This design was run with a modified .lib file in place of the original IHP SG13G2 PDK's. Gate delays, capacitances and power were changed (see the excerpt below), so these are not the results of the original IHP SG13G2. The PDK's .lef, .gds and wire RC files are unchanged.

File: src/rtl/ring_freq_meter.sv
// ring_freq_meter
//   Measures the frequency of one of six free-running ring oscillators by
//   counting its rising edges during a fixed window of pGATE system-clock
//   cycles.  The selected ring is resynchronised into the i_clk domain, so
//   rings faster than f(i_clk)/2 alias.  An alias is still a valid result.
//
// Ports
//   i_clk    system clock; all state changes on its rising edge
//   i_rst    synchronous active-high reset
//   i_ring   six asynchronous ring-oscillator outputs (bits 0..5)
//   i_sel    ring select; 6 and 7 select a constant 0
//   i_start  measurement request, level-sampled while idle
//   o_busy   high while a measurement is in progress (SETTLE and GATE)
//   o_valid  one-cycle pulse that marks a new o_count
//   o_count  rising edges counted in the last gate window, saturating
module ring_freq_meter #(
    parameter int pGATE  = 1024,
    parameter int pWIDTH = 16
) (
    input  logic              i_clk,
    input  logic              i_rst,
    input  logic [5:0]        i_ring,
    input  logic [2:0]        i_sel,
    input  logic              i_start,
    output logic              o_busy,
    output logic              o_valid,
    output logic [pWIDTH-1:0] o_count
);

    localparam int GW = $clog2(pGATE + 1);

    typedef enum logic [1:0] {
        IDLE   = 2'd0,
        SETTLE = 2'd1,
        GATE   = 2'd2,
        DONE   = 2'd3
    } state_t;

    state_t              state_q, state_d;
    logic [2:0]          sel_q, sel_d;
    logic                sync1_q, sync2_q, hist_q;
    logic [pWIDTH-1:0]   edge_cnt_q, edge_cnt_d;
    logic [GW-1:0]       gate_cnt_q, gate_cnt_d;
    logic [pWIDTH-1:0]   count_q, count_d;
    logic                ring_sel;
    logic                edge_det;

    // The increment stops at all-ones so that a fast ring reads full scale.
    // Letting it wrap would read low.
    function automatic logic [pWIDTH-1:0] sat_inc(input logic [pWIDTH-1:0] v,
                                                  input logic inc);
        if (inc && (v != {pWIDTH{1'b1}})) begin
            return v + {{(pWIDTH-1){1'b0}}, 1'b1};
        end
        return v;
    endfunction

    // Select mux feeds the synchroniser.  The mux is driven by the latched
    // select, so changes to i_sel mid-measurement have no effect.
    always_comb begin
        ring_sel = 1'b0;
        case (sel_q)
            3'd0:    ring_sel = i_ring[0];
            3'd1:    ring_sel = i_ring[1];
            3'd2:    ring_sel = i_ring[2];
            3'd3:    ring_sel = i_ring[3];
            3'd4:    ring_sel = i_ring[4];
            3'd5:    ring_sel = i_ring[5];
            default: ring_sel = 1'b0;
        endcase
    end

    assign edge_det = sync2_q & ~hist_q;

    always_comb begin
        state_d    = state_q;
        sel_d      = sel_q;
        edge_cnt_d = edge_cnt_q;
        gate_cnt_d = gate_cnt_q;
        count_d    = count_q;
        case (state_q)
            IDLE: begin
                if (i_start) begin
                    sel_d      = i_sel;
                    edge_cnt_d = '0;
                    gate_cnt_d = '0;
                    state_d    = SETTLE;
                end
            end
            // Three cycles flush the old ring out of sync1/sync2/history.
            // The gate counter is reused for this; pGATE >= 4 guarantees
            // it is wide enough to count to 2.
            SETTLE: begin
                if (gate_cnt_q == GW'(2)) begin
                    gate_cnt_d = '0;
                    state_d    = GATE;
                end else begin
                    gate_cnt_d = gate_cnt_q + GW'(1);
                end
            end
            GATE: begin
                edge_cnt_d = sat_inc(edge_cnt_q, edge_det);
                if (gate_cnt_q == GW'(pGATE - 1)) begin
                    // The result is loaded on entry to DONE.  The edge seen
                    // in the last gate cycle is included, and o_count is
                    // stable for the whole o_valid cycle.
                    count_d    = edge_cnt_d;
                    gate_cnt_d = '0;
                    state_d    = DONE;
                end else begin
                    gate_cnt_d = gate_cnt_q + GW'(1);
                end
            end
            DONE: begin
                state_d = IDLE;
            end
            default: begin
                state_d = IDLE;
            end
        endcase
    end

    always_ff @(posedge i_clk) begin
        if (i_rst) begin
            state_q    <= IDLE;
            sel_q      <= '0;
            sync1_q    <= 1'b0;
            sync2_q    <= 1'b0;
            hist_q     <= 1'b0;
            edge_cnt_q <= '0;
            gate_cnt_q <= '0;
            count_q    <= '0;
        end else begin
            state_q    <= state_d;
            sel_q      <= sel_d;
            // The synchroniser runs in every state, so it already holds
            // settled data when the gate opens.
            sync1_q    <= ring_sel;
            sync2_q    <= sync1_q;
            hist_q     <= sync2_q;
            edge_cnt_q <= edge_cnt_d;
            gate_cnt_q <= gate_cnt_d;
            count_q    <= count_d;
        end
    end

    // All outputs decode registered state only.
    assign o_busy  = (state_q == SETTLE) || (state_q == GATE);
    assign o_valid = (state_q == DONE);
    assign o_count = count_q;

endmodule

File: config.mk
export PLATFORM = ihp-sg13g2
export DESIGN_NAME = ring_freq_meter
export DESIGN_NICKNAME = d
export VERILOG_FILES = /design/src/rtl/ring_freq_meter.sv
export SDC_FILE = /design/constraint.sdc
export NUM_CORES = 1
export LEC_CHECK = 0
export BUFFER_PORTS_ARGS = -buffer_cell sg13g2_buf_2
export CAP_MARGIN = 10
export CORE_MARGIN = 20
export CORE_UTILIZATION = 53
export CTS_CLUSTER_SIZE = 4
export DETAILED_ROUTE_END_ITERATION = 16
export LIB_FILES = /design/modified/sg13g2_stdcell_typ_1p20V_25C.lib
export MAX_ROUTING_LAYER = Metal4
export PLACE_DENSITY = 0.88
export RECOVER_POWER = 100
export SYNTH_ARGS = -nofsm -noshare
export SYNTH_HDL_FRONTEND = slang
export SYNTH_SLANG_ARGS = --single-unit
File: constraint.sdc
create_clock -name i_clk -period 2.4 [get_ports i_clk]
set_clock_uncertainty 0.2 [all_clocks]
set_input_delay 0.24 -clock i_clk [delete_from_list [all_inputs] [get_ports i_clk]]
set_output_delay 0.24 -clock i_clk [all_outputs]
set_load 0.05 [all_outputs]
File: ihp-sg13g2_excerpts/config.mk
# From ihp-sg13g2/config.mk (excerpt)
# A value set with ?= is a default, which the design's own settings replace.
export DONT_USE_CELLS += \
sg13g2_lgcp_1 \
sg13g2_sighold \
sg13g2_slgcp_1 \
sg13g2_dfrbp_2
export MIN_ROUTING_LAYER    ?= Metal2
export MAX_ROUTING_LAYER    ?= Metal5
File: ihp-sg13g2_excerpts/tech.lef
# From ihp-sg13g2/lef/sg13g2_tech.lef (excerpt)
LAYER Metal2
  TYPE ROUTING ;
  DIRECTION VERTICAL ;
  PITCH 0.48 ;
  WIDTH 0.20 ;
END Metal2
LAYER Metal3
  TYPE ROUTING ;
  DIRECTION HORIZONTAL ;
  PITCH 0.42 ;
  WIDTH 0.20 ;
END Metal3
LAYER Metal4
  TYPE ROUTING ;
  DIRECTION VERTICAL ;
  PITCH 0.48 ;
  WIDTH 0.20 ;
END Metal4
LAYER Metal5
  TYPE ROUTING ;
  DIRECTION HORIZONTAL ;
  PITCH 0.42 ;
  WIDTH 0.20 ;
END Metal5
# From ihp-sg13g2/lef/sg13g2_stdcell.lef (excerpt)
SITE CoreSite
  CLASS CORE ;
  SIZE 0.48 BY 3.78 ;
END CoreSite
File: ihp-sg13g2_excerpts/setRC.tcl
# From ihp-sg13g2/setRC.tcl (excerpt)
# Resistance in kohm and capacitance in pF, per um of wire. Final timing uses extracted values instead.
set_layer_rc -layer Metal2 -resistance 2.53519E-03 -capacitance 1.69121E-04
set_layer_rc -layer Metal3 -resistance 1.54329E-03 -capacitance 1.82832E-04
set_layer_rc -layer Metal4 -resistance 6.31424E-04 -capacitance 1.66454E-04
set_layer_rc -layer Metal5 -resistance 6.84051E-04 -capacitance 8.57431E-05
set_wire_rc -signal -resistance 2.07259E-03 -capacitance 1.73072E-04
set_wire_rc -clock -resistance 2.48603E-03 -capacitance 1.44812E-04
File: ihp-sg13g2_excerpts/modified/cells.lib
/* Modified .lib (not the original IHP SG13G2 values) */
/* Excerpt of the modified library that the flow read. Cells: for some kinds of gate, the type with
   the most total area after synthesis of the first run. It also covers part of the worst setup path
   after synthesis of the first run. Some of that path's arcs have their delay table, with only the
   index points near the path's slews and loads. Where several tables fit an arc's edges, the
   slowest sets its delay; tables that set no delay on this path are left out. Further tables are
   examples, with their first few index points only. Everything else is left out. */
/* /design/modified/sg13g2_stdcell_typ_1p20V_25C.lib (modified) */
library (sg13g2_stdcell_typ_1p20V_25C) {
  delay_model : table_lookup;
  capacitive_load_unit (1,pf);
  leakage_power_unit : "1pW";
  time_unit : "1ns";
  voltage_unit : "1V";
  nom_voltage : 1.2;
  power_lut_template (POWER_7x7ds1) {
    variable_1 : input_transition_time;
    variable_2 : total_output_net_capacitance;
  }
  lu_table_template (TIMING_DELAY_7x7ds1) {
    variable_1 : input_net_transition;
    variable_2 : total_output_net_capacitance;
  }
  power_lut_template (passive_POWER_7x1ds1) {
    variable_1 : input_transition_time;
  }
  cell (sg13g2_a21oi_1) {
    area : 9.072;
    cell_leakage_power : 188.887;
    pin (Y) {
      direction : "output";
      function : "!((A1*A2)+B1)";
      internal_power () {
        related_pin : "B1";
        rise_power (POWER_7x7ds1) {
          index_1 ("0.0186, 0.0966");
          index_2 ("0.001, 0.0234, 0.039");
          values ( \
            "0.00255754, 0.00306783, 0.00302076", \
            "0.00248975, 0.00278401, 0.00283879" \
          );
        }
      }
    }
    pin (A1) {
      direction : "input";
      capacitance : 0.00289336;
      rise_capacitance : 0.00286648;
      fall_capacitance : 0.00292024;
    }
    pin (A2) {
      direction : "input";
      capacitance : 0.00292751;
      rise_capacitance : 0.00297199;
      fall_capacitance : 0.00288303;
    }
    pin (B1) {
      direction : "input";
      capacitance : 0.00276316;
      rise_capacitance : 0.00283085;
      fall_capacitance : 0.00269548;
    }
  }
  cell (sg13g2_a221oi_1) {
    area : 14.5152;
    pin (Y) {
      direction : "output";
      function : "!((A1*A2)+(B1*B2)+C1)";
      timing () {
        related_pin : "B1";
        timing_sense : negative_unate;
        timing_type : combinational;
        when : "(A1 * !A2 * B2 * !C1)";
        cell_rise (TIMING_DELAY_7x7ds1) {
          index_1 ("0.0966, 0.174");
          index_2 ("0.001, 0.0234, 0.039");
          values ( \
            "0.150189, 0.400919, 0.570845", \
            "0.174151, 0.432858, 0.603212" \
          );
        }
      }
    }
    pin (A1) {
      direction : "input";
      capacitance : 0.00284789;
      rise_capacitance : 0.0028236;
      fall_capacitance : 0.00287218;
    }
    pin (A2) {
      direction : "input";
      capacitance : 0.00288237;
      rise_capacitance : 0.00292873;
      fall_capacitance : 0.00283602;
    }
    pin (B1) {
      direction : "input";
      capacitance : 0.00280755;
      rise_capacitance : 0.00279956;
      fall_capacitance : 0.00281554;
    }
    pin (B2) {
      direction : "input";
      capacitance : 0.00289977;
      rise_capacitance : 0.00296184;
      fall_capacitance : 0.0028377;
    }
    pin (C1) {
      direction : "input";
      capacitance : 0.00274166;
      rise_capacitance : 0.00281604;
      fall_capacitance : 0.00266729;
    }
  }
  cell (sg13g2_and2_1) {
    area : 9.072;
    cell_leakage_power : 170.636;
    pin (X) {
      direction : "output";
      function : "(A*B)";
      timing () {
        related_pin : "A";
        timing_sense : positive_unate;
        timing_type : combinational;
        cell_fall (TIMING_DELAY_7x7ds1) {
          index_1 ("0.0966, 0.174, 0.3294");
          index_2 ("0.039, 0.0648, 0.108");
          values ( \
            "0.237008, 0.311702, 0.436522", \
            "0.266551, 0.341279, 0.466166", \
            "0.309384, 0.384427, 0.509388" \
          );
        }
      }
    }
    pin (A) {
      direction : "input";
      capacitance : 0.00213575;
      rise_capacitance : 0.00213727;
      fall_capacitance : 0.00213422;
    }
    pin (B) {
      direction : "input";
      capacitance : 0.00213034;
      rise_capacitance : 0.00217518;
      fall_capacitance : 0.0020855;
    }
  }
  cell (sg13g2_buf_1) {
    area : 7.2576;
    cell_leakage_power : 141.206;
    pin (X) {
      direction : "output";
      function : "A";
      timing () {
        related_pin : "A";
        timing_sense : positive_unate;
        timing_type : combinational;
        cell_fall (TIMING_DELAY_7x7ds1) {
          index_1 ("0.0186, 0.0966");
          index_2 ("0.001, 0.0234, 0.039");
          values ( \
            "0.0658729, 0.134864, 0.178468", \
            "0.106852, 0.17767, 0.221356" \
          );
        }
      }
    }
    pin (A) {
      direction : "input";
      capacitance : 0.00278397;
      rise_capacitance : 0.00282006;
      fall_capacitance : 0.00274788;
    }
  }
  cell (sg13g2_dfrbpq_1) {
    area : 48.9888;
    cell_leakage_power : 811.72;
    pin (Q) {
      direction : "output";
      function : "IQ";
      timing () {
        related_pin : "CLK";
        timing_sense : non_unate;
        timing_type : rising_edge;
        cell_fall (TIMING_DELAY_7x7ds1) {
          index_1 ("0.0186, 0.0966, 0.174");
          index_2 ("0.001, 0.0234, 0.039");
          values ( \
            "0.251485, 0.340862, 0.397282", \
            "0.312787, 0.40237, 0.459013", \
            "0.353999, 0.443534, 0.500115" \
          );
        }
      }
    }
    pin (CLK) {
      direction : "input";
      capacitance : 0.00299125;
      rise_capacitance : 0.0032069;
      fall_capacitance : 0.00273967;
      internal_power () {
        rise_power (passive_POWER_7x1ds1) {
          index_1 ("0.0186, 0.0966, 0.174");
          values ( \
            "0.0082851, 0.00799537, 0.00801517" \
          );
        }
      }
    }
    pin (D) {
      direction : "input";
      capacitance : 0.00153319;
      rise_capacitance : 0.00152229;
      fall_capacitance : 0.0015441;
    }
    pin (RESET_B) {
      direction : "input";
      capacitance : 0.00549359;
      rise_capacitance : 0.00550432;
      fall_capacitance : 0.00548465;
    }
    ff (IQ,IQN) {
      clear : "RESET_B'";
      clocked_on : "CLK";
      next_state : "D";
    }
  }
  cell (sg13g2_inv_1) {
    area : 5.4432;
    cell_leakage_power : 64.2633;
    pin (Y) {
      direction : "output";
      function : "!(A)";
      timing () {
        related_pin : "A";
        timing_sense : negative_unate;
        timing_type : combinational;
        cell_rise (TIMING_DELAY_7x7ds1) {
          index_1 ("0.0186, 0.0966");
          index_2 ("0.001, 0.0234");
          values ( \
            "0.0240607, 0.0993294", \
            "0.0466051, 0.149033" \
          );
        }
      }
    }
    pin (A) {
      direction : "input";
      capacitance : 0.0029248;
      rise_capacitance : 0.00297758;
      fall_capacitance : 0.00287202;
    }
  }
  cell (sg13g2_mux4_1) {
    area : 38.1024;
    cell_leakage_power : 678.864;
    pin (X) {
      direction : "output";
      function : "(A0*(!S0*!S1))+(A1*(S0*!S1))+(A2*(!S0*S1))+(A3*(S0*S1))";
      timing () {
        related_pin : "A0";
        timing_sense : positive_unate;
        timing_type : combinational;
        cell_rise (TIMING_DELAY_7x7ds1) {
          index_1 ("0.0186, 0.0966");
          index_2 ("0.001, 0.0234, 0.039");
          values ( \
            "0.252987, 0.399602, 0.482341", \
            "0.313621, 0.460484, 0.543254" \
          );
        }
      }
    }
    pin (A0) {
      direction : "input";
      capacitance : 0.00331106;
      rise_capacitance : 0.0033628;
      fall_capacitance : 0.00325931;
    }
    pin (A1) {
      direction : "input";
      capacitance : 0.00328409;
      rise_capacitance : 0.00333265;
      fall_capacitance : 0.00323554;
    }
    pin (A2) {
      direction : "input";
      capacitance : 0.00330945;
      rise_capacitance : 0.00335913;
      fall_capacitance : 0.00325977;
    }
    pin (A3) {
      direction : "input";
      capacitance : 0.00338294;
      rise_capacitance : 0.00343123;
      fall_capacitance : 0.00333464;
    }
    pin (S0) {
      direction : "input";
      capacitance : 0.00981605;
      rise_capacitance : 0.0116985;
      fall_capacitance : 0.00793361;
    }
    pin (S1) {
      direction : "input";
      capacitance : 0.00597148;
      rise_capacitance : 0.00603723;
      fall_capacitance : 0.00590573;
    }
  }
  cell (sg13g2_nand3_1) {
    area : 9.072;
    pin (Y) {
      direction : "output";
      function : "!(A*B*C)";
      timing () {
        related_pin : "C";
        timing_sense : negative_unate;
        timing_type : combinational;
        cell_fall (TIMING_DELAY_7x7ds1) {
          index_1 ("0.0966, 0.174, 0.3294");
          index_2 ("0.001, 0.0234");
          values ( \
            "0.129313, 0.34907", \
            "0.155827, 0.390285", \
            "0.192268, 0.460869" \
          );
        }
      }
    }
    pin (A) {
      direction : "input";
      capacitance : 0.00359971;
      rise_capacitance : 0.00364467;
      fall_capacitance : 0.00355475;
    }
    pin (B) {
      direction : "input";
      capacitance : 0.00376186;
      rise_capacitance : 0.00389364;
      fall_capacitance : 0.00363009;
    }
    pin (C) {
      direction : "input";
      capacitance : 0.00372396;
      rise_capacitance : 0.00387531;
      fall_capacitance : 0.00357261;
    }
  }
  cell (sg13g2_nand4_1) {
    area : 10.8864;
    cell_leakage_power : 179.481;
    pin (Y) {
      direction : "output";
      function : "!(A*B*C*D)";
    }
    pin (A) {
      direction : "input";
      capacitance : 0.00358879;
      rise_capacitance : 0.00362809;
      fall_capacitance : 0.00354947;
    }
    pin (B) {
      direction : "input";
      capacitance : 0.00376292;
      rise_capacitance : 0.00388373;
      fall_capacitance : 0.00364211;
    }
    pin (C) {
      direction : "input";
      capacitance : 0.00378634;
      rise_capacitance : 0.00392303;
      fall_capacitance : 0.00364965;
    }
    pin (D) {
      direction : "input";
      capacitance : 0.00374917;
      rise_capacitance : 0.00390159;
      fall_capacitance : 0.00359677;
    }
  }
  cell (sg13g2_nor2b_1) {
    area : 9.072;
    pin (Y) {
      direction : "output";
      function : "!(A+!B_N)";
      timing () {
        related_pin : "B_N";
        timing_sense : positive_unate;
        timing_type : combinational;
        cell_rise (TIMING_DELAY_7x7ds1) {
          index_1 ("0.3294, 0.6408");
          index_2 ("0.001, 0.0234");
          values ( \
            "0.242796, 0.446897", \
            "0.307504, 0.51641" \
          );
        }
      }
    }
    pin (A) {
      direction : "input";
      capacitance : 0.00309889;
      rise_capacitance : 0.00317722;
      fall_capacitance : 0.00302055;
    }
    pin (B_N) {
      direction : "input";
      capacitance : 0.00240189;
      rise_capacitance : 0.0024339;
      fall_capacitance : 0.00236988;
    }
  }
  cell (sg13g2_nor3_1) {
    area : 9.072;
    cell_leakage_power : 149.282;
    pin (Y) {
      direction : "output";
      function : "!(A+B+C)";
      internal_power () {
        related_pin : "C";
        rise_power (POWER_7x7ds1) {
          index_1 ("0.0186, 0.0966, 0.174");
          index_2 ("0.001, 0.0234");
          values ( \
            "0.00303792, 0.00337209", \
            "0.00289986, 0.00315269", \
            "0.0030203, 0.00309566" \
          );
        }
      }
    }
    pin (A) {
      direction : "input";
      capacitance : 0.00319164;
      rise_capacitance : 0.00314834;
      fall_capacitance : 0.00323493;
    }
    pin (B) {
      direction : "input";
      capacitance : 0.0032036;
      rise_capacitance : 0.00319341;
      fall_capacitance : 0.00321379;
    }
    pin (C) {
      direction : "input";
      capacitance : 0.00307269;
      rise_capacitance : 0.00315475;
      fall_capacitance : 0.00299062;
    }
  }
  cell (sg13g2_o21ai_1) {
    area : 9.072;
    cell_leakage_power : 164.632;
    pin (Y) {
      direction : "output";
      function : "!((A1+A2)*B1)";
      timing () {
        related_pin : "A1";
        timing_sense : negative_unate;
        timing_type : combinational;
        cell_rise (TIMING_DELAY_7x7ds1) {
          index_1 ("0.0186, 0.0966");
          index_2 ("0.001, 0.0234");
          values ( \
            "0.0782046, 0.261644", \
            "0.111558, 0.299557" \
          );
        }
      }
    }
    pin (A1) {
      direction : "input";
      capacitance : 0.00273096;
      rise_capacitance : 0.00280599;
      fall_capacitance : 0.00265593;
    }
    pin (A2) {
      direction : "input";
      capacitance : 0.00270589;
      rise_capacitance : 0.00285731;
      fall_capacitance : 0.00255446;
    }
    pin (B1) {
      direction : "input";
      capacitance : 0.0025998;
      rise_capacitance : 0.00267269;
      fall_capacitance : 0.00252691;
    }
  }
  cell (sg13g2_or2_1) {
    area : 9.072;
    cell_leakage_power : 230.939;
    pin (X) {
      direction : "output";
      function : "(A+B)";
      timing () {
        related_pin : "A";
        timing_sense : positive_unate;
        timing_type : combinational;
        cell_rise (TIMING_DELAY_7x7ds1) {
          index_1 ("0.0186, 0.0966, 0.174");
          index_2 ("0.001, 0.0234, 0.039");
          values ( \
            "0.108788, 0.236118, 0.319944", \
            "0.180514, 0.308854, 0.392782", \
            "0.226769, 0.356788, 0.440636" \
          );
        }
      }
    }
    pin (A) {
      direction : "input";
      capacitance : 0.00229594;
      rise_capacitance : 0.00228715;
      fall_capacitance : 0.00230472;
    }
    pin (B) {
      direction : "input";
      capacitance : 0.00213632;
      rise_capacitance : 0.00218453;
      fall_capacitance : 0.0020881;
    }
  }
  cell (sg13g2_tiehi) {
    area : 7.2576;
    cell_leakage_power : 58.0661;
    pin (L_HI) {
      direction : "output";
      function : "1";
    }
  }
  cell (sg13g2_xor2_1) {
    area : 14.5152;
    cell_leakage_power : 340.063;
    pin (X) {
      direction : "output";
      function : "(A^B)";
      timing () {
        related_pin : "A";
        timing_sense : non_unate;
        timing_type : combinational;
        cell_rise (TIMING_DELAY_7x7ds1) {
          index_1 ("0.0186, 0.0966");
          index_2 ("0.001, 0.0234, 0.039");
          values ( \
            "0.0786931, 0.255494, 0.376584", \
            "0.117035, 0.299848, 0.421332" \
          );
        }
      }
    }
    pin (A) {
      direction : "input";
      capacitance : 0.00574527;
      rise_capacitance : 0.00581365;
      fall_capacitance : 0.00567688;
    }
    pin (B) {
      direction : "input";
      capacitance : 0.00513561;
      rise_capacitance : 0.00521677;
      fall_capacitance : 0.00505445;
    }
  }
}
(results with the modified .lib)
== Yosys cells after proc, flatten, opt, wreduce, memory -nomap -nowiden ==
Cells that the tools add are included.

* $add $sub $neg: 2
* Multiply operators: 0
* Divide/modulo/power cells: 0
* $lt $le $gt $ge: 0
* Eq/ne operators: 14
* Shift operators: 0
* Muxes and demuxes: 15
* Bitwise logic cells: 2
* Reduce and logical (&&, ||, !) cells: 11

{| class="wikitable"
|+ Operators by type and width
! operator !! count
|-
| $mux W16 || 3
|-
| $mux W11 || 3
|-
| $pmux W11 S3 || 1
|-
| $pmux W16 S2 || 1
|-
| $add A16 B1 Y16 const B || 1
|-
| $ne A16 B16 Y1 const B || 1
|-
| $add A11 B1 Y11 const B || 1
|-
| $eq A11 B10 Y1 const B || 1
|-
| $eq A11 B2 Y1 const B || 1
|-
| $pmux W2 S4 || 1
|-
| $reduce_and A2 Y1 || 4
|-
| $eq A3 B2 Y1 const B || 2
|-
| $eq A3 B3 Y1 const B || 2
|-
| $mux W2 || 3
|-
| $ne A2 B2 Y1 const B || 3
|-
| $pmux W1 S6 || 1
|-
| $eq A2 B2 Y1 const B || 2
|-
| $eq A3 B1 Y1 const B || 1
|-
| $logic_not A3 Y1 || 1
|-
| $reduce_and A3 Y1 || 1
|-
| $reduce_bool A3 Y1 || 1
|-
| $eq A2 B1 Y1 const B || 1
|-
| $logic_not A2 Y1 || 1
|-
| $mux W1 || 2
|-
| 5 further kinds || 5
|}

* Bits in registers: 51
* Bits in latches: 0
* RAM bits: 0
* Memory bits (read-only): 0
* Input port bits: 12
* Output and inout port bits: 18
* Word-level logic and storage cells: 52
* Memories: 0

== Longest topological paths before layout ==
Gate-level depths: netlist of the first run.

* Depth after elaboration: 7
* Gate-level depth with buffers: 7
* Gate-level depth less buffers: 5

== Worst setup path before layout of the first run ==
No wires, ideal clock.

* Kind: reg2reg
* Start: register state_q[0]
* End: register gate_cnt_q[9]
* Arrival: 1969 ps
* Setup slack: -22 ps
* Cell stages (with the launch flop): 7
* Period minus slack after synthesis: 2422 ps
* Path through: dfrbpq_1 -> buf_1 -> and2_1 -> nor3_1 -> nor2b_1 -> nand3_1 -> a221oi_1

* Cells in the longest elaborated chain, start to end: 3
* Elaborated cells between the ends (all ways): 7
* Those cells by class: eq/ne: 3; mux: 1; reduce/logical: 3

{| class="wikitable"
|+ RTL lines
! item !! RTL line !! RTL
|-
| from (decl) || 39 || <nowiki>state_t state_q, state_d;</nowiki>
|-
| from (signal assigned) || 134 || <nowiki>state_q <= state_d;</nowiki>
|-
| $eq A2 B1 Y1, or another cell as far along || 81 || <nowiki>case (state_q)</nowiki>
|-
| $reduce_bool A3 Y1 (no line) or $ne A2 B2 Y1 (tied branches) || -- ||
|-
| $reduce_and A2 Y1 (no line) || -- ||
|-
| to (signal assigned) || 142 || <nowiki>gate_cnt_q <= gate_cnt_d;</nowiki>
|-
| to (decl) || 43 || <nowiki>logic [GW-1:0] gate_cnt_q, gate_cnt_d;</nowiki>
|}

Parallel ways exist; a longest one is shown, timed or not.
A chain may end at the register's enable or synchronous reset.

== Worst setup path in the final report of the first run ==
* Start: register edge_cnt_q[0]
* End: register edge_cnt_q[11]

* Cells in the longest elaborated chain, start to end: 6
* Elaborated cells between the ends (all ways): 8
* Those cells by class: add/sub: 1; eq/ne: 1; mux: 5; reduce/logical: 1

{| class="wikitable"
|+ RTL lines
! item !! RTL line !! RTL
|-
| from (decl) || 42 || <nowiki>logic [pWIDTH-1:0] edge_cnt_q, edge_cnt_d;</nowiki>
|-
| from (signal assigned) || 141 || <nowiki>edge_cnt_q <= edge_cnt_d;</nowiki>
|-
| branches (longest 4 deep; another with $add A16 B1 Y16) || -- ||
|-
| $mux W16 (*) || 55 || <nowiki>return v;</nowiki>
|-
| $pmux W16 S2 (*) || 81 ||
|}

Mark *: on every way between the ends. The select of a mux whose other input is x is not followed.

== Cells and area after synthesis of the first run, for the excerpt's cell types ==
{| class="wikitable"
|+ Cells by type
! library cell !! count !! area of all instances (um^2)
|-
| dfrbpq_1 || 51 || 2498.4
|-
| a21oi_1 || 35 || 317.5
|-
| nor3_1 || 33 || 299.4
|-
| o21ai_1 || 27 || 244.9
|-
| nand4_1 || 20 || 217.7
|-
| nand3_1 || 14 || 127.0
|-
| inv_1 || 20 || 108.9
|-
| buf_1 || 14 || 101.6
|-
| and2_1 || 10 || 90.7
|-
| nor2b_1 || 8 || 72.6
|-
| xor2_1 || 5 || 72.6
|-
| a221oi_1 || 3 || 43.5
|-
| mux4_1 || 1 || 38.1
|-
| or2_1 || 4 || 36.3
|-
| tiehi || 1 || 7.3
|-
| other types (15) || 101 || 963.3
|-
| all cells || 347 || 5239.9
|}

== Cell delays on the worst setup path before layout of the first run ==
No wires, ideal clock.

* Kind: reg2reg
* Clock arrival at the launching flip-flop: 0.0000 ns

{| class="wikitable"
|+ Arc by arc
! library cell !! arc !! transitions !! input transition (ns) !! fanout !! load capacitance (pF) !! cell delay (ns)
|-
| dfrbpq_1 || CLK to Q || rise to fall || 0.0000 || 3 || 0.0086 || 0.2673
|-
| buf_1 || A to X || fall to fall || 0.0593 || 10 || 0.0299 || 0.1755
|-
| and2_1 || A to X || fall to fall || 0.1244 || 2 || 0.0532 || 0.2888
|-
| nor3_1 || A to Y || fall to rise || 0.2207 || 7 || 0.0247 || 0.5365
|-
| nor2b_1 || B_N to Y || rise to rise || 0.5317 || 2 || 0.0090 || 0.3587
|-
| nand3_1 || C to Y || rise to fall || 0.2051 || 1 || 0.0028 || 0.1827
|-
| a221oi_1 || B1 to Y || fall to rise || 0.1070 || 1 || 0.0015 || 0.1593
|}

* Arrival: 1.9687 ns
* Required time: 1.9464 ns
* Setup slack: -0.0224 ns

(results with the modified .lib)
==> flow_summary.yaml, run 1 <==
setup_path:
  crit_type: "reg -> reg"
  crit_arrival_ns: 2.21
  slowest_stage: "dfrbpq_1"
  path_common_cell: "buf_1"
  end_kind: "flip-flop"
  path_cells: "nand3b_1 -> buf_1 -> or2_2 -> nor4_2 -> buf_1 -> nand2_1 -> a22oi_1"
  cp-start-kind: "flip-flop"
  required_ns: 2.30
  cp_max_fo: 7
  cp_slowest_stage_delay_ns: 0.43
synth:
  ys_ff_latch: 51
  synth.top_cell.area_share: 0.4768
  ys_seq_area_frac: 0.4768
  synth_area_um2: 5240
  synth_area_per_cell_um2: 15.10
  syn_inst: 347
  synth.area.top_cells: "dfrbpq_1 48%, a21oi_1 6.1%, nor3_1 5.7%"
  yosysTopAreaCell: "dfrbpq_1"
  yosysWarnings: 1
  synth-main-ff-cell: "dfrbpq_1"
  yosysUniqueCellTypes: 30
power:
  swShare: 0.2110
  vdd_drop_max_mv: 2.299
  p_sw_mw: 0.2863
  power.share.clock: 0.267
  power_density_nw_per_um2: 213.2
  seq_power_share: 0.649
  intPower_mw: 1.071
  comb_power_share: 0.084
  p_leak_nw: 246.5
routing:
  antenna_left: 0
  top_layer: "Metal4"
  wl_per_cell_um: 20.91
  wl_metal3_mm: 4.140
  totalWireLength_mm: 10.02
  drc_errors: 0
  wl_metal2_mm: 5.448
  drt_pre_antenna_iters: 4
  wl_metal4_um: 426
  num_vias: 2820
  via_per_inst: 5.887
  initialDrtViolationCount: 186
worst_hold_path:
  worst_hold_path_type: "in -> reg"
cts:
  cts_tree: "built"
  clock_path_buffers: 2
  clkTransAtPathRegs_ns: 0.07
  cts-root-buf: "buf_4"
  cts_sinks: 51
  cts_made_buffers: 9
  clkLatencyLatePin_ns: 0.33
  cts_htree_levels: 3
die:
  die_w_um: 139.4
  fp-row-count: 25
  nWellTaps: 0
  start_util: 0.5608
  die-area_um2: 19440
  boundaryPins: 30
  dieHeight_um: 139.4
  core_um2: 9344
cells_and_area:
  antenna_cells: 0
  final_layout_size_suffix_gt1_frac: 0.08142
  fill_cells: 473
  final_util: 0.6812
  stdcell_area_um2: 6365
  nets: 488
  syn2layout_area_growth_pct: 21.47
global_routing:
  grt_pass1_wl_mm: 15.93
  grt-ovfl-total: 0
  grt_max_degree: 9
  grt.total_usage: 0.09732
  grt_pass1_vias: 2679
  antenna_found_initial: 0
timing:
  period_needed_ns: 2.310
  setup_slack_ns: 0.08989
  hold_violations: 0
  fin_crit_sh: 0.9625
  tightestPinTransition_ns: 0.3692
  setup_viol: 0
  finalMaxSlewViolations: 0
  relSlewSlack: 0.8527
  final.setup.tns_ns: 0
  clock.fmax_mhz: 432.9
  drv_fanout: 0
place:
  place_area_um2: 6049
  dp_hpwl_mm: 7.658
  port_buffers: 29
  gp_congestion: 0.6624
  dp_slack_ns: 0.08558
status:
  outcome: "complete, no violations"
job:
  max_cap_violations: 0
[layout by cell type (no fill, tap or decap), types with 10 or more instances in the layout]
master,n
buf_1,64
tiehi,51
dfrbpq_1,49
a21oi_1,35
nor3_1,32
nand2_1,28
nor2_1,27
o21ai_1,27
inv_1,20
nand4_1,20
buf_2,20
nand3_1,14
nand2b_1,11
and2_1,10
[power groups by stage]
stage | registers (mW) | clock network (mW) | logic [mW]
after detailed placement | 0.897 | 0 | 0.107
after global routing | 0.880 | 0.401 | 0.127
after global placement | 0.896 | 0 | 0.103
final | 0.880 | 0.363 | 0.114
after CTS | 0.880 | 0.371 | 0.111
after floorplan | 0.897 | 0 | 0.0756
[per-stage QoR]
step	instances	hold slack (ns)	total power, mW
after CTS	468	0.04705	1.361
final	479	0.06157	1.357
after floorplan	397	0.2038	0.9724
after global placement	450	0.2160	0.9992
after global routing	479	0.05700	1.408
after detailed placement	450	0.2304	1.003
[per-layer routing]
metal / vias up / global-route usage
Metal5: - / -
Metal1: 1481 / -
Metal4: 0 / 0.0009590
Metal3: 91 / 0.1040
Metal2: 1248 / 0.1848
[worst max-delay path, delay by kind of cell (launching register included)]
| kind | cells | cell delay, ns |
|---|---|---|
| AND/OR/NAND/NOR | 4 | 0.95 |
| buffers and inverters | 2 | 0.35 |
| flip-flops | 1 | 0.43 |
| AO/OA/AOI/OAI | 1 | 0.14 |
[timing repair]
action,in CTS,in global routing
hold buffers,4,0
setup buffers,0,11
hold endpoints to repair,4,0
resized for setup,0,9
setup endpoints to repair,0,20
[state kept, by name (all words and copies together), names as in the netlist]
| signal | count |
|---|---|
| state_q | 2 |
| o_count | 16 |
| hist_q | 1 |
| sel_q | 3 |
| sync1_q | 1 |
| edge_cnt_q | 16 |
| sync2_q | 1 |
| gate_cnt_q | 11 |
[synth_stat cells, drive strengths merged, types with 6 or more instances]
library cell and instances:
and2 10, nor2b 8, and4 6, dfrbpq 51, o21ai 27, nand2b 11, nand3 14, nand4 20
a21oi 35, inv 20, nand2 28, buf 15, nor3 34, nor2 29, nor4 8
[worst paths after layout]
path,slack (ns),to,cells past startpoint,startpoint
setup / recovery,0.09,edge_cnt_q[11]$_SDFFE_PP0P_,7,edge_cnt_q[0]$_SDFFE_PP0P_
hold reg to reg,0.26,sync2_q$_SDFF_PP0_,1,sync1_q$_SDFF_PP0_
setup reg to reg,0.09,edge_cnt_q[11]$_SDFFE_PP0P_,7,edge_cnt_q[0]$_SDFFE_PP0P_
hold / removal,0.06,gate_cnt_q[0]$_SDFFE_PP0P_,4,i_start
[cell type report]
class | instances | area (um2) | share of cell area
Sequential cell | 51 | 2502 | 0.3931
Timing Repair Buffer | 83 | 665.9 | 0.1046
Tie cell | 51 | 370.1 | 0.05815
Clock buffer | 14 | 176.0 | 0.02765
Multi-Input combinational cell | 260 | 2542 | 0.3994
Inverter | 20 | 108.9 | 0.01710
[kinds of logic (layout without fill, tap and decap cells)]
logic type,Yosys count,in the layout,synth area share
buf+inv,35,117,0.04190
xor+xnor,8,8,0.02216
mux,3,3,0.01420
flops,51,51,0.4768
other cells,1,51,0.001385
compound gates,71,71,0.1291
simple gates,178,178,0.3144
No activity file was read; power rests on OpenSTA's default activity.
==> run 2, diff against run 1 <==
==> constraint.sdc (replaced) <==
create_clock -name i_clk -period 2.4 [get_ports i_clk]
set_clock_uncertainty 0.2 [all_clocks]
set_input_delay 0.12 -clock i_clk [delete_from_list [all_inputs] [get_ports i_clk]]
set_output_delay 0.12 -clock i_clk [all_outputs]
set_load 0.05 [all_outputs]
(results with the modified .lib)
==> flow_summary.yaml, run 2 (same netlist as run 1, synthesis figures left out) <==
cells_and_area:
  multi_input_area_um2: 2542
  final_util: 0.6825
  seq_area_um2: 2500
  antenna_cells: 0
  stdcell_area_um2: 6378
  fill_cells: 481
  layout_common_cells: "60 x buf_1, 51 x tiehi, 50 x dfrbpq_1"
  nets: 488
  syn2layout_area_growth_pct: 21.71
  final_layout_size_suffix_gt1_frac: 0.08559
  final_common_cell: "buf_1"
global_routing:
  grt.total_usage: 0.1001
  grt_pass1_vias: 2683
  grt-ovfl-total: 0
  grt_pass1_wl_mm: 16.22
  antenna_found_initial: 0
  grt_max_degree: 9
cts:
  cts_sinks: 51
  cts_htree_levels: 3
  clock_path_buffers: 2
  clkLatencyLatePin_ns: 0.32
  cts_made_buffers: 9
  cts-root-buf: "buf_4"
  cts_tree: "built"
  clkTransAtPathRegs_ns: 0.08
routing:
  wl_per_cell_um: 21.86
  initialDrtViolationCount: 146
  drt_pre_antenna_iters: 4
  antenna_left: 0
  totalWireLength_mm: 10.47
  num_vias: 2886
  drc_errors: 0
  via_per_inst: 6.025
  wl_metal3_mm: 4.231
  wl_metal4_um: 583
  wl_metal2_mm: 5.655
timing:
  tightestPinTransition_ns: 0.4018
  drv_fanout: 0
  clock.fmax_mhz: 418.1
  finalMaxSlewViolations: 0
  hold_violations: 0
  fin_crit_sh: 0.9966
  period_needed_ns: 2.392
  setup_viol: 0
  final.setup.tns_ns: 0
  relSlewSlack: 0.8397
  fin_hold_ws_ns: 0.1206
place:
  gp_congestion: 0.6629
  port_buffers: 29
  place_area_um2: 6049
  dp_hpwl_mm: 8.015
worst_hold_path:
  hold_end: "sync1_q$_SDFF_PP0_"
  min_path_cells: 4
  hp-start: "i_ring[5]"
  worst_hold_path_type: "in -> reg"
setup_path:
  rrSetupSlack_ns: 0.008
  r2r-start: "edge_cnt_q[4]$_SDFFE_PP0P_"
  end_kind: "flip-flop"
  cp_max_fo: 6
  crit_type: "reg -> reg"
  required_ns: 2.31
  r2r-end: "edge_cnt_q[11]$_SDFFE_PP0P_"
  crit_arrival_ns: 2.30
  reg2regPathDepth: 7
  cp-start-kind: "flip-flop"
die:
  fp-row-count: 25
  core_um2: 9344
  dieHeight_um: 139.4
  nWellTaps: 0
  die-area_um2: 19440
  boundaryPins: 30
  start_util: 0.5608
  die_w_um: 139.4
status:
  outcome: "complete, no violations"
power:
  p_leak_nw: 243.8
  vdd_drop_max_mv: 3.775
  power_density_nw_per_um2: 213.1
job:
  max_cap_violations: 0
-- run 2: power by group --
| part | switching [mW] | internal [mW] |
|---|---|---|
| sequential | 0.0101 | 0.870 |
| combinational | 0.0720 | 0.0431 |
| clock | 0.205 | 0.158 |
-- run 2: cell type report --
type / count / area share
Tie cell: 51 / 0.05804
Sequential cell: 51 / 0.3920
Multi-Input combinational cell: 260 / 0.3986
Clock buffer: 14 / 0.02760
Inverter: 20 / 0.01707
Timing Repair Buffer: 83 / 0.1067
-- run 2: per-stage QoR --
| stage | cells | total power [mW] | setup slack, ns |
|---|---|---|---|
| after floorplan | 397 | 0.9724 | 0.009219 |
| after global placement | 450 | 0.9991 | 0.1445 |
| after detailed placement | 450 | 1.004 | 0.06890 |
| after CTS | 469 | 1.364 | 0.007871 |
| after global routing | 479 | 1.407 | -0.1169 |
| final | 479 | 1.359 | 0.008112 |
-- run 2: worst max path at each step --
stage	from	endpoint	slack (ns)	cells after the start
CTS	edge_cnt_q[9]$_SDFFE_PP0P_	edge_cnt_q[15]$_SDFFE_PP0P_	0.008	5
global route	edge_cnt_q[4]$_SDFFE_PP0P_	edge_cnt_q[11]$_SDFFE_PP0P_	-0.12	7
global placement	state_q[0]$_SDFFE_PP0P_	edge_cnt_q[10]$_SDFFE_PP0P_	0.14	5
finish	edge_cnt_q[4]$_SDFFE_PP0P_	edge_cnt_q[11]$_SDFFE_PP0P_	0.008	7
floorplan	gate_cnt_q[2]$_SDFFE_PP0P_	o_count[5]$_SDFFE_PP0P_	0.009	6
detailed placement	state_q[0]$_SDFFE_PP0P_	edge_cnt_q[10]$_SDFFE_PP0P_	0.07	5
-- run 2: what timing repair did --
item                                    CTS  global route
endpoints found under the hold margin     5             0
resized for setup                         0             8
setup buffers                             0            10
endpoints found under the setup margin    0            28
hold buffers                              5             0
-- run 2: critical path, stage by stage (launching register included) --
cell	delay, ns
dfrbpq_1	0.37
nand4_1	0.24
buf_2	0.20
or2_2	0.33
nor4_2	0.40
buf_1	0.20
nand2_1	0.11
a22oi_1	0.13
-- run 2: per-layer routing --
layer / GRT usage / up-vias / part of all wire
Metal1: - / 1484 / -
Metal4: 0 / 0 / 0.056
Metal3: 0.1065 / 101 / 0.40
Metal5: - / - / 0
Metal2: 0.1916 / 1301 / 0.54
==> run 3, diff against run 2 <==
- CORE_UTILIZATION: 53 -> 40
- PLACE_DENSITY: 0.88 -> 0.72
(results with the modified .lib)
==> flow_summary.yaml, run 3 (same netlist as run 1, synthesis figures left out) <==
power:
  p_sw_mw: 0.2820
  power_mw: 1.352
  intPower_mw: 1.070
  comb_power_share: 0.084
  power.share.clock: 0.265
  vdd_drop_max_mv: 3.427
  p_leak_nw: 440.3
  power_density_nw_per_um2: 213.4
  seq_power_share: 0.652
  swShare: 0.2086
timing:
  period_needed_ns: 2.304
  fin_hold_ws_ns: 0.07516
  setup_slack_ns: 0.09624
  finalMaxSlewViolations: 0
  tightestPinTransition_ns: 0.3720
  setup_viol: 0
  relSlewSlack: 0.8516
  clock.fmax_mhz: 434.1
  fin_crit_sh: 0.9599
  rsz0062_at_grt: "true"
  hold_violations: 0
  drv_fanout: 0
setup_path:
  path_buf_inv: 1
  slowest_stage: "dfrbpq_1"
  required_ns: 2.31
  cp_max_fo: 7
  cp_top_family: "simple AND/OR/NAND/NOR gates"
  crit_arrival_ns: 2.21
  crit_type: "reg -> reg"
  end_kind: "flip-flop"
  path_cells: "and4_2 -> nand4_1 -> nor3_2 -> buf_2 -> nand3_1 -> a21oi_1"
  cp-start-kind: "flip-flop"
  cp_slowest_stage_delay_ns: 0.38
die:
  nWellTaps: 0
  fp-row-count: 29
  core_um2: 12520
  boundaryPins: 30
  die_w_um: 154.5
  die-area_um2: 23860
  dieHeight_um: 154.5
  start_util: 0.4184
worst_hold_path:
  worst_hold_path_type: "in -> reg"
cells_and_area:
  nets: 485
  antenna_cells: 0
  seq_area_um2: 2498
  final_layout_size_suffix_gt1_frac: 0.07353
  multi_input_area_um2: 2538
  fill_cells: 759
  layout_common_cells: "62 x buf_1, 51 x dfrbpq_1, 51 x tiehi"
  syn2layout_area_growth_pct: 20.88
  final_common_cell: "buf_1"
routing:
  totalWireLength_mm: 10.26
  initialDrtViolationCount: 131
  drt_pre_antenna_iters: 4
  drc_errors: 0
  via_per_inst: 5.866
  num_vias: 2792
  antenna_left: 0
  wl_per_cell_um: 21.56
place:
  gp_congestion: 0.5825
  dp_hpwl_mm: 8.003
  port_buffers: 29
  dp_slack_ns: -0.02300
global_routing:
  grt_pass1_vias: 2711
  grt_max_degree: 9
  grt.total_usage: 0.08137
  grt-ovfl-total: 0
  grt_pass1_wl_mm: 16.19
  antenna_found_initial: 0
cts:
  cts_made_buffers: 9
  cts_htree_levels: 3
  cts_tree: "built"
  cts_sinks: 51
  cts-root-buf: "buf_4"
  clock_path_buffers: 2
  clkTransAtPathRegs_ns: 0.07
  clkLatencyLatePin_ns: 0.32
job:
  max_cap_violations: 0
status:
  outcome: "complete, no violations"
-- run 3: final timing paths --
check / from / to / depth (start not counted) / slack, ns
setup / recovery: gate_cnt_q[5]$_SDFFE_PP0P_ / o_count[1]$_SDFFE_PP0P_ / 6 / 0.1
setup reg to reg: gate_cnt_q[5]$_SDFFE_PP0P_ / o_count[1]$_SDFFE_PP0P_ / 6 / 0.1
hold reg to reg: sync1_q$_SDFF_PP0_ / sync2_q$_SDFF_PP0_ / 1 / 0.27
hold / removal: i_rst / gate_cnt_q[10]$_SDFFE_PP0P_ / 3 / 0.08
-- run 3: metal layers --
metal	vias up	track usage	wire, um
Metal3	82	0.08972	4132
Metal1	1482	-	-
Metal2	1228	0.1518	5745
Metal5	-	-	0
Metal4	0	0	385
-- run 3: through the flow --
stage	cell area [um2]	cells	setup TNS, ns	utilization
after floorplan	5610	397	0	-
after global placement	6078	454	0	0.4854
after detailed placement	6078	454	-0.02300	0.4854
after CTS	6327	473	0	0.5052
after global routing	6334	476	-0.1248	0.5058
final	6334	476	0	0.5058
-- run 3: cell type report --
| class | instances | share of cell area |
|---|---|---|
| inverter | 20 | 0.01719 |
| multi-input combinational | 260 | 0.4007 |
| tie | 51 | 0.05844 |
| sequential | 51 | 0.3944 |
| timing repair buffer | 80 | 0.1014 |
| clock buffer | 14 | 0.02779 |
-- run 3: worst register-to-register path, delay by kind of cell (launching register included) --
kind / cells / stage delay (ns)
AND/OR/NAND/NOR: 4 / 1.13
flip-flops: 1 / 0.38
buffers and inverters: 1 / 0.23
AO/OA/AOI/OAI: 1 / 0.14
-- run 3: power groups by stage --
| stage | clock network (mW) | registers (mW) | logic (mW) |
|---|---|---|---|
| after CTS | 0.372 | 0.880 | 0.112 |
| after global routing | 0.401 | 0.880 | 0.125 |
| final | 0.358 | 0.881 | 0.113 |
| after detailed placement | 0 | 0.897 | 0.108 |
| after global placement | 0 | 0.897 | 0.104 |
| after floorplan | 0 | 0.897 | 0.0756 |
-- run 3: what timing repair did --
action / 4_1_cts / 5_1_grt
endpoints found under the setup margin: 1 / 12
setup buffers: 1 / 3
hold endpoints to repair: 4 / 0
pin swaps: 1 / 4
resized for setup: 0 / 4
hold buffers: 4 / 0
